## src/rtl/nbitexp_pkg.sv

```systemverilog
// Shared definitions for the nbitexp exponential approximator.
package nbitexp_pkg;

  typedef enum logic [2:0] {
    S_IDLE = 3'd0,
    S_MUL  = 3'd1,
    S_DIV  = 3'd2,
    S_ACC  = 3'd3,
    S_DONE = 3'd4
  } state_e;

endpackage

```

## src/rtl/nbitdiv_seq.sv

```systemverilog
// Sequential restoring divider: one quotient bit per cycle, MSB first.
// The first step runs on the load edge, so ready pulses WIDTH cycles later.
module nbitdiv_seq #(
  parameter int WIDTH = 6
) (
  input  logic             clk,
  input  logic             rst,
  input  logic             load,
  input  logic [WIDTH-1:0] dividend,
  input  logic [WIDTH-1:0] divisor,
  output logic [WIDTH-1:0] quotient,
  output logic [WIDTH-1:0] remainder,
  output logic             ready
);

  localparam int CW = $clog2(WIDTH + 1);

  logic [WIDTH-1:0]   rem_q, quo_q, dvs_q;
  logic [CW-1:0]      cnt_q;
  logic               ready_q;
  logic [2*WIDTH-1:0] step_d;

  // quo carries the remaining dividend bits out of its MSB and shifts
  // quotient bits in at its LSB.
  function automatic logic [2*WIDTH-1:0] div_step(input logic [WIDTH-1:0] rem,
                                                 input logic [WIDTH-1:0] quo,
                                                 input logic [WIDTH-1:0] dvs);
    logic [WIDTH:0] shifted;
    logic [WIDTH:0] diff;
    shifted = {rem, quo[WIDTH-1]};
    diff    = shifted - {1'b0, dvs};
    if (!diff[WIDTH])
      div_step = {diff[WIDTH-1:0], quo[WIDTH-2:0], 1'b1};
    else
      div_step = {shifted[WIDTH-1:0], quo[WIDTH-2:0], 1'b0};
  endfunction

  always_comb begin
    step_d = '0;
    if (load)
      step_d = div_step('0, dividend, divisor);
    else
      step_d = div_step(rem_q, quo_q, dvs_q);
  end

  always_ff @(posedge clk) begin
    if (rst) begin
      cnt_q   <= '0;
      ready_q <= 1'b0;
    end else begin
      ready_q <= 1'b0;
      if (load) begin
        cnt_q <= CW'(WIDTH - 1);
      end else if (cnt_q != '0) begin
        cnt_q   <= cnt_q - CW'(1);
        ready_q <= (cnt_q == CW'(1));
      end
    end
  end

  always_ff @(posedge clk) begin
    if (load) begin
      {rem_q, quo_q} <= step_d;
      dvs_q          <= divisor;
    end else if (cnt_q != '0) begin
      {rem_q, quo_q} <= step_d;
    end
  end

  assign quotient  = quo_q;
  assign remainder = rem_q;
  assign ready     = ready_q;

endmodule

```

## src/rtl/nbitexp.sv

```systemverilog
// Multi-cycle truncated-Taylor e^x approximator with start/done handshake.
// Build option NBITEXP_SAT_EN: saturate out to all ones on overflow.
module nbitexp
  import nbitexp_pkg::*;
#(
  parameter int WIDTH = 6,
  parameter int TERMS = 2
) (
  input  logic             clk,
  input  logic             rst,
  input  logic             start,
  input  logic [WIDTH-1:0] ain,
  output logic             busy,
  output logic             done,
  output logic [WIDTH-1:0] out,
  output logic             overflow
);

  localparam int KW = $clog2(TERMS + 1);

`ifdef NBITEXP_SAT_EN
  localparam bit SAT_EN = 1'b1;
`else
  localparam bit SAT_EN = 1'b0;
`endif

  state_e             state_q;
  logic [WIDTH-1:0]   x_q, term_q, sum_q;
  logic [KW-1:0]      k_q;
  logic               done_q, ovf_out_q;
  logic [WIDTH-1:0]   out_q;

  logic [2*WIDTH-1:0] prod;
  logic               mul_ovf;
  logic               div_load, div_ready;
  logic [WIDTH-1:0]   div_quo, div_rem_unused;
  logic [WIDTH:0]     acc_sum;

  function automatic logic [WIDTH-1:0] result_f(input logic [WIDTH-1:0] s,
                                               input logic ovf);
    result_f = (ovf && SAT_EN) ? '1 : s;
  endfunction

  assign prod     = (2*WIDTH)'(term_q) * (2*WIDTH)'(x_q);
  assign mul_ovf  = |prod[2*WIDTH-1:WIDTH];
  assign div_load = (state_q == S_MUL) && !mul_ovf;
  assign acc_sum  = {1'b0, sum_q} + {1'b0, div_quo};

  nbitdiv_seq #(.WIDTH(WIDTH)) u_div (
    .clk       (clk),
    .rst       (rst),
    .load      (div_load),
    .dividend  (prod[WIDTH-1:0]),
    .divisor   (WIDTH'(k_q)),
    .quotient  (div_quo),
    .remainder (div_rem_unused),
    .ready     (div_ready)
  );

  // Results are registered on entry to DONE so done, out and overflow align.
  always_ff @(posedge clk) begin
    if (rst) begin
      state_q   <= S_IDLE;
      done_q    <= 1'b0;
      out_q     <= '0;
      ovf_out_q <= 1'b0;
    end else begin
      done_q <= 1'b0;
      case (state_q)
        S_IDLE: begin
          if (start) begin
            x_q     <= ain;
            term_q  <= WIDTH'(1);
            sum_q   <= WIDTH'(1);
            k_q     <= KW'(1);
            state_q <= S_MUL;
          end
        end
        S_MUL: begin
          if (mul_ovf) begin
            done_q    <= 1'b1;
            out_q     <= result_f(sum_q, 1'b1);
            ovf_out_q <= 1'b1;
            state_q   <= S_DONE;
          end else begin
            state_q <= S_DIV;
          end
        end
        S_DIV: begin
          if (div_ready)
            state_q <= S_ACC;
        end
        S_ACC: begin
          sum_q <= acc_sum[WIDTH-1:0];
          if (acc_sum[WIDTH]) begin
            done_q    <= 1'b1;
            out_q     <= result_f(acc_sum[WIDTH-1:0], 1'b1);
            ovf_out_q <= 1'b1;
            state_q   <= S_DONE;
          end else if (div_quo == '0 || k_q == KW'(TERMS)) begin
            done_q    <= 1'b1;
            out_q     <= result_f(acc_sum[WIDTH-1:0], 1'b0);
            ovf_out_q <= 1'b0;
            state_q   <= S_DONE;
          end else begin
            k_q     <= k_q + KW'(1);
            term_q  <= div_quo;
            state_q <= S_MUL;
          end
        end
        S_DONE:  state_q <= S_IDLE;
        default: state_q <= S_IDLE;
      endcase
    end
  end

  assign busy     = (state_q != S_IDLE);
  assign done     = done_q;
  assign out      = out_q;
  assign overflow = ovf_out_q;

endmodule

```

## config.mk

```make
export PLATFORM = asap7
export DESIGN_NAME = nbitexp
export DESIGN_NICKNAME = d
export VERILOG_FILES = /design/src/rtl/nbitexp_pkg.sv /design/src/rtl/nbitdiv_seq.sv /design/src/rtl/nbitexp.sv
export SDC_FILE = /design/constraint.sdc
export NUM_CORES = 1
export LEC_CHECK = 0
export BUFFER_PORTS_ARGS = -buffer_cell BUFx4_ASAP7_75t_R
export CAP_MARGIN = 5
export CORE_MARGIN = 1.5
export CORE_UTILIZATION = 50
export CORNER = BC
export CTS_CLUSTER_SIZE = 10
export DETAILED_ROUTE_END_ITERATION = 6
export GPL_TIMING_DRIVEN = 0
export PLACE_DENSITY = 0.68
export SYNTH_ARGS = -nofsm -noshare
export SYNTH_HDL_FRONTEND = slang
export SYNTH_HIERARCHICAL = 1
export SYNTH_MINIMUM_KEEP_SIZE = 0
export SYNTH_SLANG_ARGS = --single-unit
```

## constraint.sdc

```tcl
# times in ps, capacitances in fF
create_clock -name clk -period 610 [get_ports clk]
set_clock_uncertainty 15 [all_clocks]
set_input_delay 0 -clock clk [delete_from_list [all_inputs] [get_ports clk]]
set_output_delay 0 -clock clk [all_outputs]
set_load 1 [all_outputs]
```

==> results of run 1 <==
-- registers in the layout, indices dropped and copies added (netlist names), 3 cells and up --
register	flops
out	6
sum_q	6
term_q	6
u_div/dvs_q	6
u_div/quotient	6
u_div/remainder	6
x_q	6
state_q	3
u_div/cnt_q	3
-- cell type report --
class	instances	area, sq um	area share, %
well taps	74	2.16	3.54
repair buffers	48	3.99	6.56
multi-input cells	281	32.4	53.1
flip-flops and latches	53	15.5	25.4
tie cells	8	0.350	0.574
inverters	86	3.92	6.44
clock buffers	8	0.904	1.48
plain buffers	21	1.78	2.92
-- report_power, final --
group / internal [mW] / switching (mW) / leakage, nW / total [mW]
Combinational: 0.196 / 0.196 / 31.1 / 0.392
Clock: 0.0357 / 0.0424 / 0.718 / 0.0780
Sequential: 0.194 / 0.0266 / 8.43 / 0.220
Total: 0.425 / 0.265 / 40.2 / 0.691
-- layer usage --
metal / track usage (%) / vias up
M1: - / 1498
M5: 1.23 / 0
M7: 0 / -
M4: 1.62 / 15
M3: 14.0 / 130
M6: 0 / 0
M2: 15.3 / 2039
-- synthesized netlist by cell type (all sizes together), types with 2 or more instances --
| cell type | count |
|---|---|
| DFFHQN | 53 |
| AO22 | 15 |
| OR2 | 8 |
| OR3 | 11 |
| AND4 | 3 |
| AND2 | 18 |
| AOI22 | 3 |
| MAJ | 6 |
| OR4 | 3 |
| XOR2 | 4 |
| OAI22 | 2 |
| AO221 | 2 |
| AND3 | 17 |
| OA21 | 5 |
| NAND2 | 8 |
| AND5 | 2 |
| FA | 21 |
| OA211 | 20 |
| OAI21 | 4 |
| BUF | 21 |
| AOI21 | 9 |
| AO21 | 47 |
| XNOR2 | 20 |
| INV | 86 |
| NOR2 | 46 |
-- worst max path at each step --
stage / from / end / slack (ps)
floorplan: x_q[4] / u_div/quotient[1] / 90
global placement: term_q[2] / u_div/quotient[5] / 52
detailed placement: term_q[2] / u_div/quotient[1] / 46
CTS: term_q[2] / u_div/quotient[3] / 42
global route: term_q[2] / u_div/quotient[3] / 22
finish: term_q[2] / u_div/quotient[3] / 41
-- critical path, stage by stage, from the launching register on --
cell and delay [ps]:
DFFHQNx1 41, BUFx2 27, NOR2x1 18, FAx1 35, INVx1 16, FAx1 31
INVx1 13, FAx1 60, INVx1 20, FAx1 31, XNOR2x2 31, OA211x2 24
OA211x2 27, AND4x1 15, BUFx6f 15, BUFx2 22, INVx1 34, AND2x2 23
BUFx2 23, AO22x1 18, AO21x1 12
-- kinds of logic after synthesis --
family	after synthesis	share of synthesized area [%]
simple gates	118	20.4
compound gates	112	23.2
buf+inv	107	10.6
flops	53	28.9
fa+ha+maj	27	9.47
xor+xnor	24	7.38
other cells	1	0.0817
==> metrics.txt, run 1 <==
layout filler cell count 593; Synth Cell Area 53.6 sq um; worst min-delay path class in -> reg; maximum fanout along the worst path 10; Synthesis Warnings 33; Chip Height 13.4 microns; Core Box Area 103 sq um; aggregate routed wire length 918 microns; worst r2r src term_q[2]; count of input and output buffers 17; GPL Wtd Cong 0.532; Finished Core Util 59.1%; final hold vios 0; kind of critical path reg -> reg; Hold EP x_q[2]; cts hold-fix bufs 31; Worst EP required 628 ps; Mean Syn Cell Area 0.121 sq um; GRT Residual Overflow 0; CTS resizes 0; fin worst setup slack 41.2 ps; detailed-route vias per instance 6.36; r2r setup slk 41 ps; Top Metal Used M5; nets 534; Cell Count, Final, Fillers Out 579; top cell type's share of synthesized area 28.9%; post-DR wirelength/cell 1.59 microns; most common cell after layout, fill and taps aside INVx1; FP Rows 37; drt pass-1 iters 4; Final Critical Period 569 ps; hold depth 6; max_cap viols 0; Hold WS 5.53 ps; synth top area cells DFFHQNx1 29%, FAx1 8.0%, AO21x1 7.5%; dpl hpwl 698 microns; via count 3682; Tot Pwr 0.691 mW; TritonCTS clock tree done; worst endpoint data arrival time 587 ps; Startpoint Class register; measured slew at the worst slew-check pin 79.9 ps; Mapped Cells 442; Worst Hold Launch ain[2]; slew margin rel. 75.0%; final design area excluding fillers 60.9 sq um; Initial DRC Count 79; I/O pin count 18; largest net degree at the start of global routing 16; FFs w/ async S/R, synth 0%; global-route usage over all layers 6.66%; final setup violation count 0; die area 178 sq um; status finished clean; Yosys cell types 46; reg-to-reg endpoint u_div/quotient[3]; Clock transition at path regs 35 ps; TritonCTS buffer count 5; Root Buffer BUFx2; Synth Flop Type DFFHQNx1; H-tree Lvls 2; chip width 13.4 microns; antenna viol nets, final 0; FF-to-FF path depth 20; maximum vdd drop 4.94 mV; Clock Sinks 53; Pleak 40.2 nW; Placed Instances 540; # Post-CTS Setup Buffers 0; Pins Over Slew Limit 0; Worst-Skew Late Latency 44 ps; PD cells 11300 nW/um^2; number of synthesized register bits 53; Initial Util 52.0%; vias in the first global route 3567; RSZ-0062 raised after global routing false; first-pass GRT wire length 1.61 mm; Final Cycle Share 93.3%; drc violations 0; DP Worst Slack 45.8 ps; Area Overhead vs Synth 13.7%; sequential element share of the synthesized area 28.9%; Antenna diodes 0; setup TNS 0 ps; WL M4 60 microns; Max Root-Sink Buffers 2; CP endpoint kind register; share of cells above drive strength 1 33.3%; Synth area leader DFFHQNx1; Fmax achieved 1760 MHz; area of placed instances 57.8 sq um; WL M3 473 microns; M2 WL 372 microns; most frequent cells in the layout 78 x INVx1, 53 x BUFx2, 53 x DFFHQNx1
No activity file was read; power rests on OpenSTA's default activity.
==> run 2: changes to the inputs <==
--- a/config.mk
+++ b/config.mk
@@ -7,6 +7,7 @@
 export LEC_CHECK = 0
 export BUFFER_PORTS_ARGS = -buffer_cell BUFx4_ASAP7_75t_R
 export CAP_MARGIN = 5
+export CORE_ASPECT_RATIO = 2
 export CORE_MARGIN = 1.5
 export CORE_UTILIZATION = 50
 export CORNER = BC
==> run 2 against run 1 <==
  * Setup slack improved by 7.4 ps
  * Cell area rose by 1.7%
  * Final cell count rose by 5.4%
  * Clock-buffer cell count did not move
  * Core utilization rose by 0.28 points
  * Non-clock buffer count fell by 1
  * Sequential share of layout area fell by 0.43 points
  * Clock power rose by 14%
  * Total power rose by 2.0%
  * Flip-flop and latch count did not move
  * Routed wire length rose by 8.0%
==> metrics.txt, run 2 (same netlist as run 1, synthesis figures left out) <==
vias in the first global route 3629; Root Buffer BUFx4; nets 533; fin worst setup slack 48.5 ps; Placed Instances 572; layout filler cell count 590; area of placed instances 58.7 sq um; maximum fanout along the worst path 10; Cell Count, Final, Fillers Out 610; Worst-Skew Late Latency 45 ps; first-pass GRT wire length 1.65 mm; Tot Pwr 0.704 mW; share of cells above drive strength 1 33.1%; GRT Residual Overflow 0; WL M3 620 microns; Startpoint Class register; Final Cycle Share 92.0%; I/O pin count 18; Final Critical Period 561 ps; die area 182 sq um; CTS resizes 0; final setup violation count 0; RSZ-0062 raised after global routing false; measured slew at the worst slew-check pin 79.6 ps; Bufs and invs on worst path 8; GPL Wtd Cong 0.521; Top Metal Used M5; chip width 10.3 microns; final hold vios 0; most common cell after layout, fill and taps aside INVx1; post-DR wirelength/cell 1.62 microns; kind of critical path reg -> reg; slowest CP cell FAx1; setup TNS 0 ps; Clock transition at path regs 22 ps; antenna viol nets, final 0; critical-path cell list BUFx2 > NOR2x1 > FAx1 > INVx1 > FAx1 > INVx1 > FAx1 > INVx1 > FAx1 > XNOR2x2 > OA211x2 > OA211x2 > AND4x1 > BUFx6f > BUFx2 > INVx1 > AND2x2 > BUFx2 > AO22x1 > AO21x1; count of input and output buffers 17; Worst path max stage delay 61 ps; TritonCTS clock tree done; worst endpoint data arrival time 584 ps; most frequent cells in the layout 78 x INVx1, 53 x DFFHQNx1, 48 x BUFx2; drt pass-1 iters 4; aggregate routed wire length 991 microns; largest net degree at the start of global routing 16; Pleak 40.4 nW; final design area excluding fillers 62.0 sq um; Finished Core Util 59.4%; max_cap viols 0; Worst EP required 633 ps; drc violations 0; # Post-CTS Setup Buffers 0; Core Box Area 104 sq um; Pins Over Slew Limit 0; worst min-delay path class in -> reg; M2 WL 318 microns; slew margin rel. 75.1%; Hold WS 4.06 ps; FP Rows 53; global-route usage over all layers 6.97%; CP delay by family, top buffers and inverters; PD cells 11400 nW/um^2; Initial Util 51.3%; Fmax achieved 1780 MHz; WL M4 28 microns; via count 3625; TritonCTS buffer count 5; dpl hpwl 793 microns; Area Overhead vs Synth 15.7%; detailed-route vias per instance 5.94; H-tree Lvls 2; Antenna diodes 0; CP endpoint kind register; Initial DRC Count 59; maximum vdd drop 3.16 mV; Max Root-Sink Buffers 2; Clock Sinks 53; Chip Height 17.6 microns; status finished clean; DP Worst Slack 44.9 ps
run 2: cell count changes in the layout (fill, tap and decap cells not counted):
cell / previous run / this run
BUFx2: 53 / 48
BUFx4: 17 / 22
BUFx12: 2 / 0
BUFx24: 0 / 1
run 2: path summary, 6_finish.rpt:
path,startpoint,to,slack (ps),depth (start not counted)
worst max-delay path,x_q[3],u_div/quotient[5],49,20
worst min-delay path,ain[1],x_q[1],4,6
worst max register to register,x_q[3],u_div/quotient[5],49,20
worst min register to register,u_div/quotient[4],u_div/quotient[4],22,1
run 2: repair_timing:
item | in CTS | in global routing
setup endpoints to repair | 0 | 0
endpoints found under the hold margin | 20 | 0
hold buffers | 30 | 0
run 2: metal layers:
metal  global-route usage [%]  up-vias
M1                          -     1496
M2                       11.4     2020
M3                       18.5       93
M4                       1.04       16
M5                       1.93        0
M6                          0        0
M7                          0        -
run 2: worst min-delay path, stage by stage:
cell	delay [ps]
BUFx2	10
BUFx2	12
BUFx4	17
BUFx2	13
AO21x1	13
BUFx2	12
run 2: report_power, final:
group | switching [mW] | leakage, nW | total (mW) | internal [mW]
Sequential | 0.0270 | 8.43 | 0.220 | 0.193
Combinational | 0.199 | 31.0 | 0.395 | 0.196
Clock | 0.0433 | 0.924 | 0.0890 | 0.0457
Total | 0.270 | 40.4 | 0.704 | 0.435
run 2: cell type report:
type / count / area (sq um) / area share (%)
timing repair buffer: 47 / 3.92 / 6.33
inverter: 86 / 3.92 / 6.33
clock buffer: 8 / 1.09 / 1.76
buffer: 21 / 1.78 / 2.87
multi-input combinational: 281 / 32.4 / 52.2
tap: 106 / 3.09 / 4.99
sequential: 53 / 15.5 / 24.9
tie: 8 / 0.350 / 0.565
==> run 3: changes to the inputs <==
--- a/config.mk
+++ b/config.mk
@@ -8,7 +8,6 @@
 export BUFFER_PORTS_ARGS = -buffer_cell BUFx4_ASAP7_75t_R
 export CAP_MARGIN = 5
 export CORE_ASPECT_RATIO = 2
-export CORE_MARGIN = 1.5
 export CORE_UTILIZATION = 50
 export CORNER = BC
 export CTS_CLUSTER_SIZE = 10
==> run 3 against run 2 <==
  * Critical endpoint unchanged
  * Critical path type unchanged
  * Global-route usage is 1.1 points higher
  * Routed wire length is 0.91% lower
  * Via count hardly changed
  * Largest cell class unchanged
  * Clock-buffer cell count is 1 lower
  * Highest routed layer unchanged
  * Setup slack better by 3.1 ps
==> metrics.txt, run 3 (same netlist as run 1, synthesis figures left out) <==
detailed-route vias per instance 5.94; FP Rows 53; layout filler cell count 579; aggregate routed wire length 982 microns; Clock Sinks 53; Chip Height 16.6 microns; worst endpoint data arrival time 580 ps; first-pass GRT wire length 1.63 mm; RSZ-0062 raised after global routing false; global-route usage over all layers 8.09%; status finished clean; slowest CP cell FAx1; chip width 9.32 microns; kind of critical path reg -> reg; CP endpoint kind register; drc violations 0; TritonCTS clock tree done; Initial DRC Count 65; Root Buffer BUFx4; slew margin rel. 75.0%; most common cell after layout, fill and taps aside INVx1; M4 usage 1.39%; critical-path cell list BUFx3 > NOR2x1 > FAx1 > INVx1 > FAx1 > INVx1 > FAx1 > INVx1 > FAx1 > XNOR2x2 > OA211x2 > OA211x2 > AND4x1 > BUFx6f > BUFx2 > INVx1 > AND2x2 > BUFx2 > AO22x1 > AO21x1; CP delay by family, top buffers and inverters; most frequent cells in the layout 78 x INVx1, 53 x DFFHQNx1, 46 x BUFx2, 46 x AO21x1, 44 x NOR2x1; Initial Util 51.3%; via count 3623; M2 Track Usage GR 13.3%; TritonCTS buffer count 5; Antenna diodes 0; measured slew at the worst slew-check pin 80.0 ps; final hold vios 0; antenna viol nets, final 0; Worst path max stage delay 58 ps; PD cells 11400 nW/um^2; dpl hpwl 774 microns; CTS resizes 0; Pins Over Slew Limit 0; post-DR wirelength/cell 1.61 microns; drt pass-1 iters 4; GR Layer Usage M3 21.3%; largest net degree at the start of global routing 17; max_cap viols 0; final setup violation count 0; I/O pin count 18; Area Overhead vs Synth 15.8%; H-tree Lvls 2; Worst-Skew Late Latency 45 ps; Final Critical Period 558 ps; Pleak 40.4 nW; die area 155 sq um; Fmax achieved 1790 MHz; Max Root-Sink Buffers 2; vias in the first global route 3672; count of input and output buffers 17; nets 533; worst min-delay path class in -> reg; Worst EP required 632 ps; maximum fanout along the worst path 10; Clock transition at path regs 23 ps; GRT Residual Overflow 0; Final Cycle Share 91.5%; Bufs and invs on worst path 8; Tot Pwr 0.707 mW; Core Box Area 104 sq um; setup TNS 0 ps; global-route layer with the greatest usage M3; maximum vdd drop 2.64 mV; share of cells above drive strength 1 33.1%; GPL Wtd Cong 0.522; Startpoint Class register
## run 3: report_power, final
group	total (mW)	switching (mW)	internal [mW]	leakage (nW)
Combinational	0.395	0.199	0.196	31.0
Clock	0.0916	0.0452	0.0464	0.973
Sequential	0.220	0.0268	0.193	8.43
Total	0.707	0.271	0.435	40.4
## run 3: final cells by class
type                            count  area, sq um  area share (%)
Tie cell                            8        0.350           0.564
Clock inverter                      1       0.0729           0.118
Timing Repair Buffer               47         3.92            6.32
Clock buffer                        7         1.06            1.72
Buffer                             21         1.78            2.87
Tap cell                          106         3.09            4.98
Sequential cell                    53         15.5            24.9
Multi-Input combinational cell    281         32.4            52.2
Inverter                           86         3.92            6.32
## run 3: worst paths after layout
kind | start | cells past startpoint | end | slack, ps
setup / recovery | x_q[4] | 20 | u_div/quotient[5] | 52
setup reg to reg | x_q[4] | 20 | u_div/quotient[5] | 52
hold reg to reg | u_div/quotient[4] | 1 | u_div/quotient[4] | 22
hold / removal | ain[5] | 6 | x_q[5] | 4
## run 3: per-stage QoR
stage / utilization, % / cell area [sq um] / worst slack [ps] / cells / hold WS, ps
3_5_place_dp: 56.3 / 58.7 / 48.8 / 572 / 3.08
3_3_place_gp: 56.3 / 58.7 / 49.3 / 572 / 3.31
5_1_grt: 59.5 / 62.0 / 29.6 / 610 / 2.25
6_report: 59.5 / 62.0 / 51.6 / 610 / 4.18
4_1_cts: 59.5 / 62.0 / 52.6 / 610 / 2.55
2_1_floorplan: - / 53.9 / 90.2 / 449 / -20.3
## run 3: timing repair
item	4_1_cts	5_1_grt
setup buffers	0	0
hold buffers	30	0
hold endpoints to repair	21	0
## run 3: per-layer routing
layer / routed length (microns) / vias to the layer above
M4: 43 / 18
M7: 0 / -
M5: 19 / 0
M2: 300 / 1995
M3: 618 / 115
M1: - / 1495
M6: 0 / 0
## run 3: worst min-delay path: stages
cell and delay, ps:
BUFx2 10, BUFx2 12, BUFx4 17, BUFx2 13, AO21x1 13, BUFx2 12
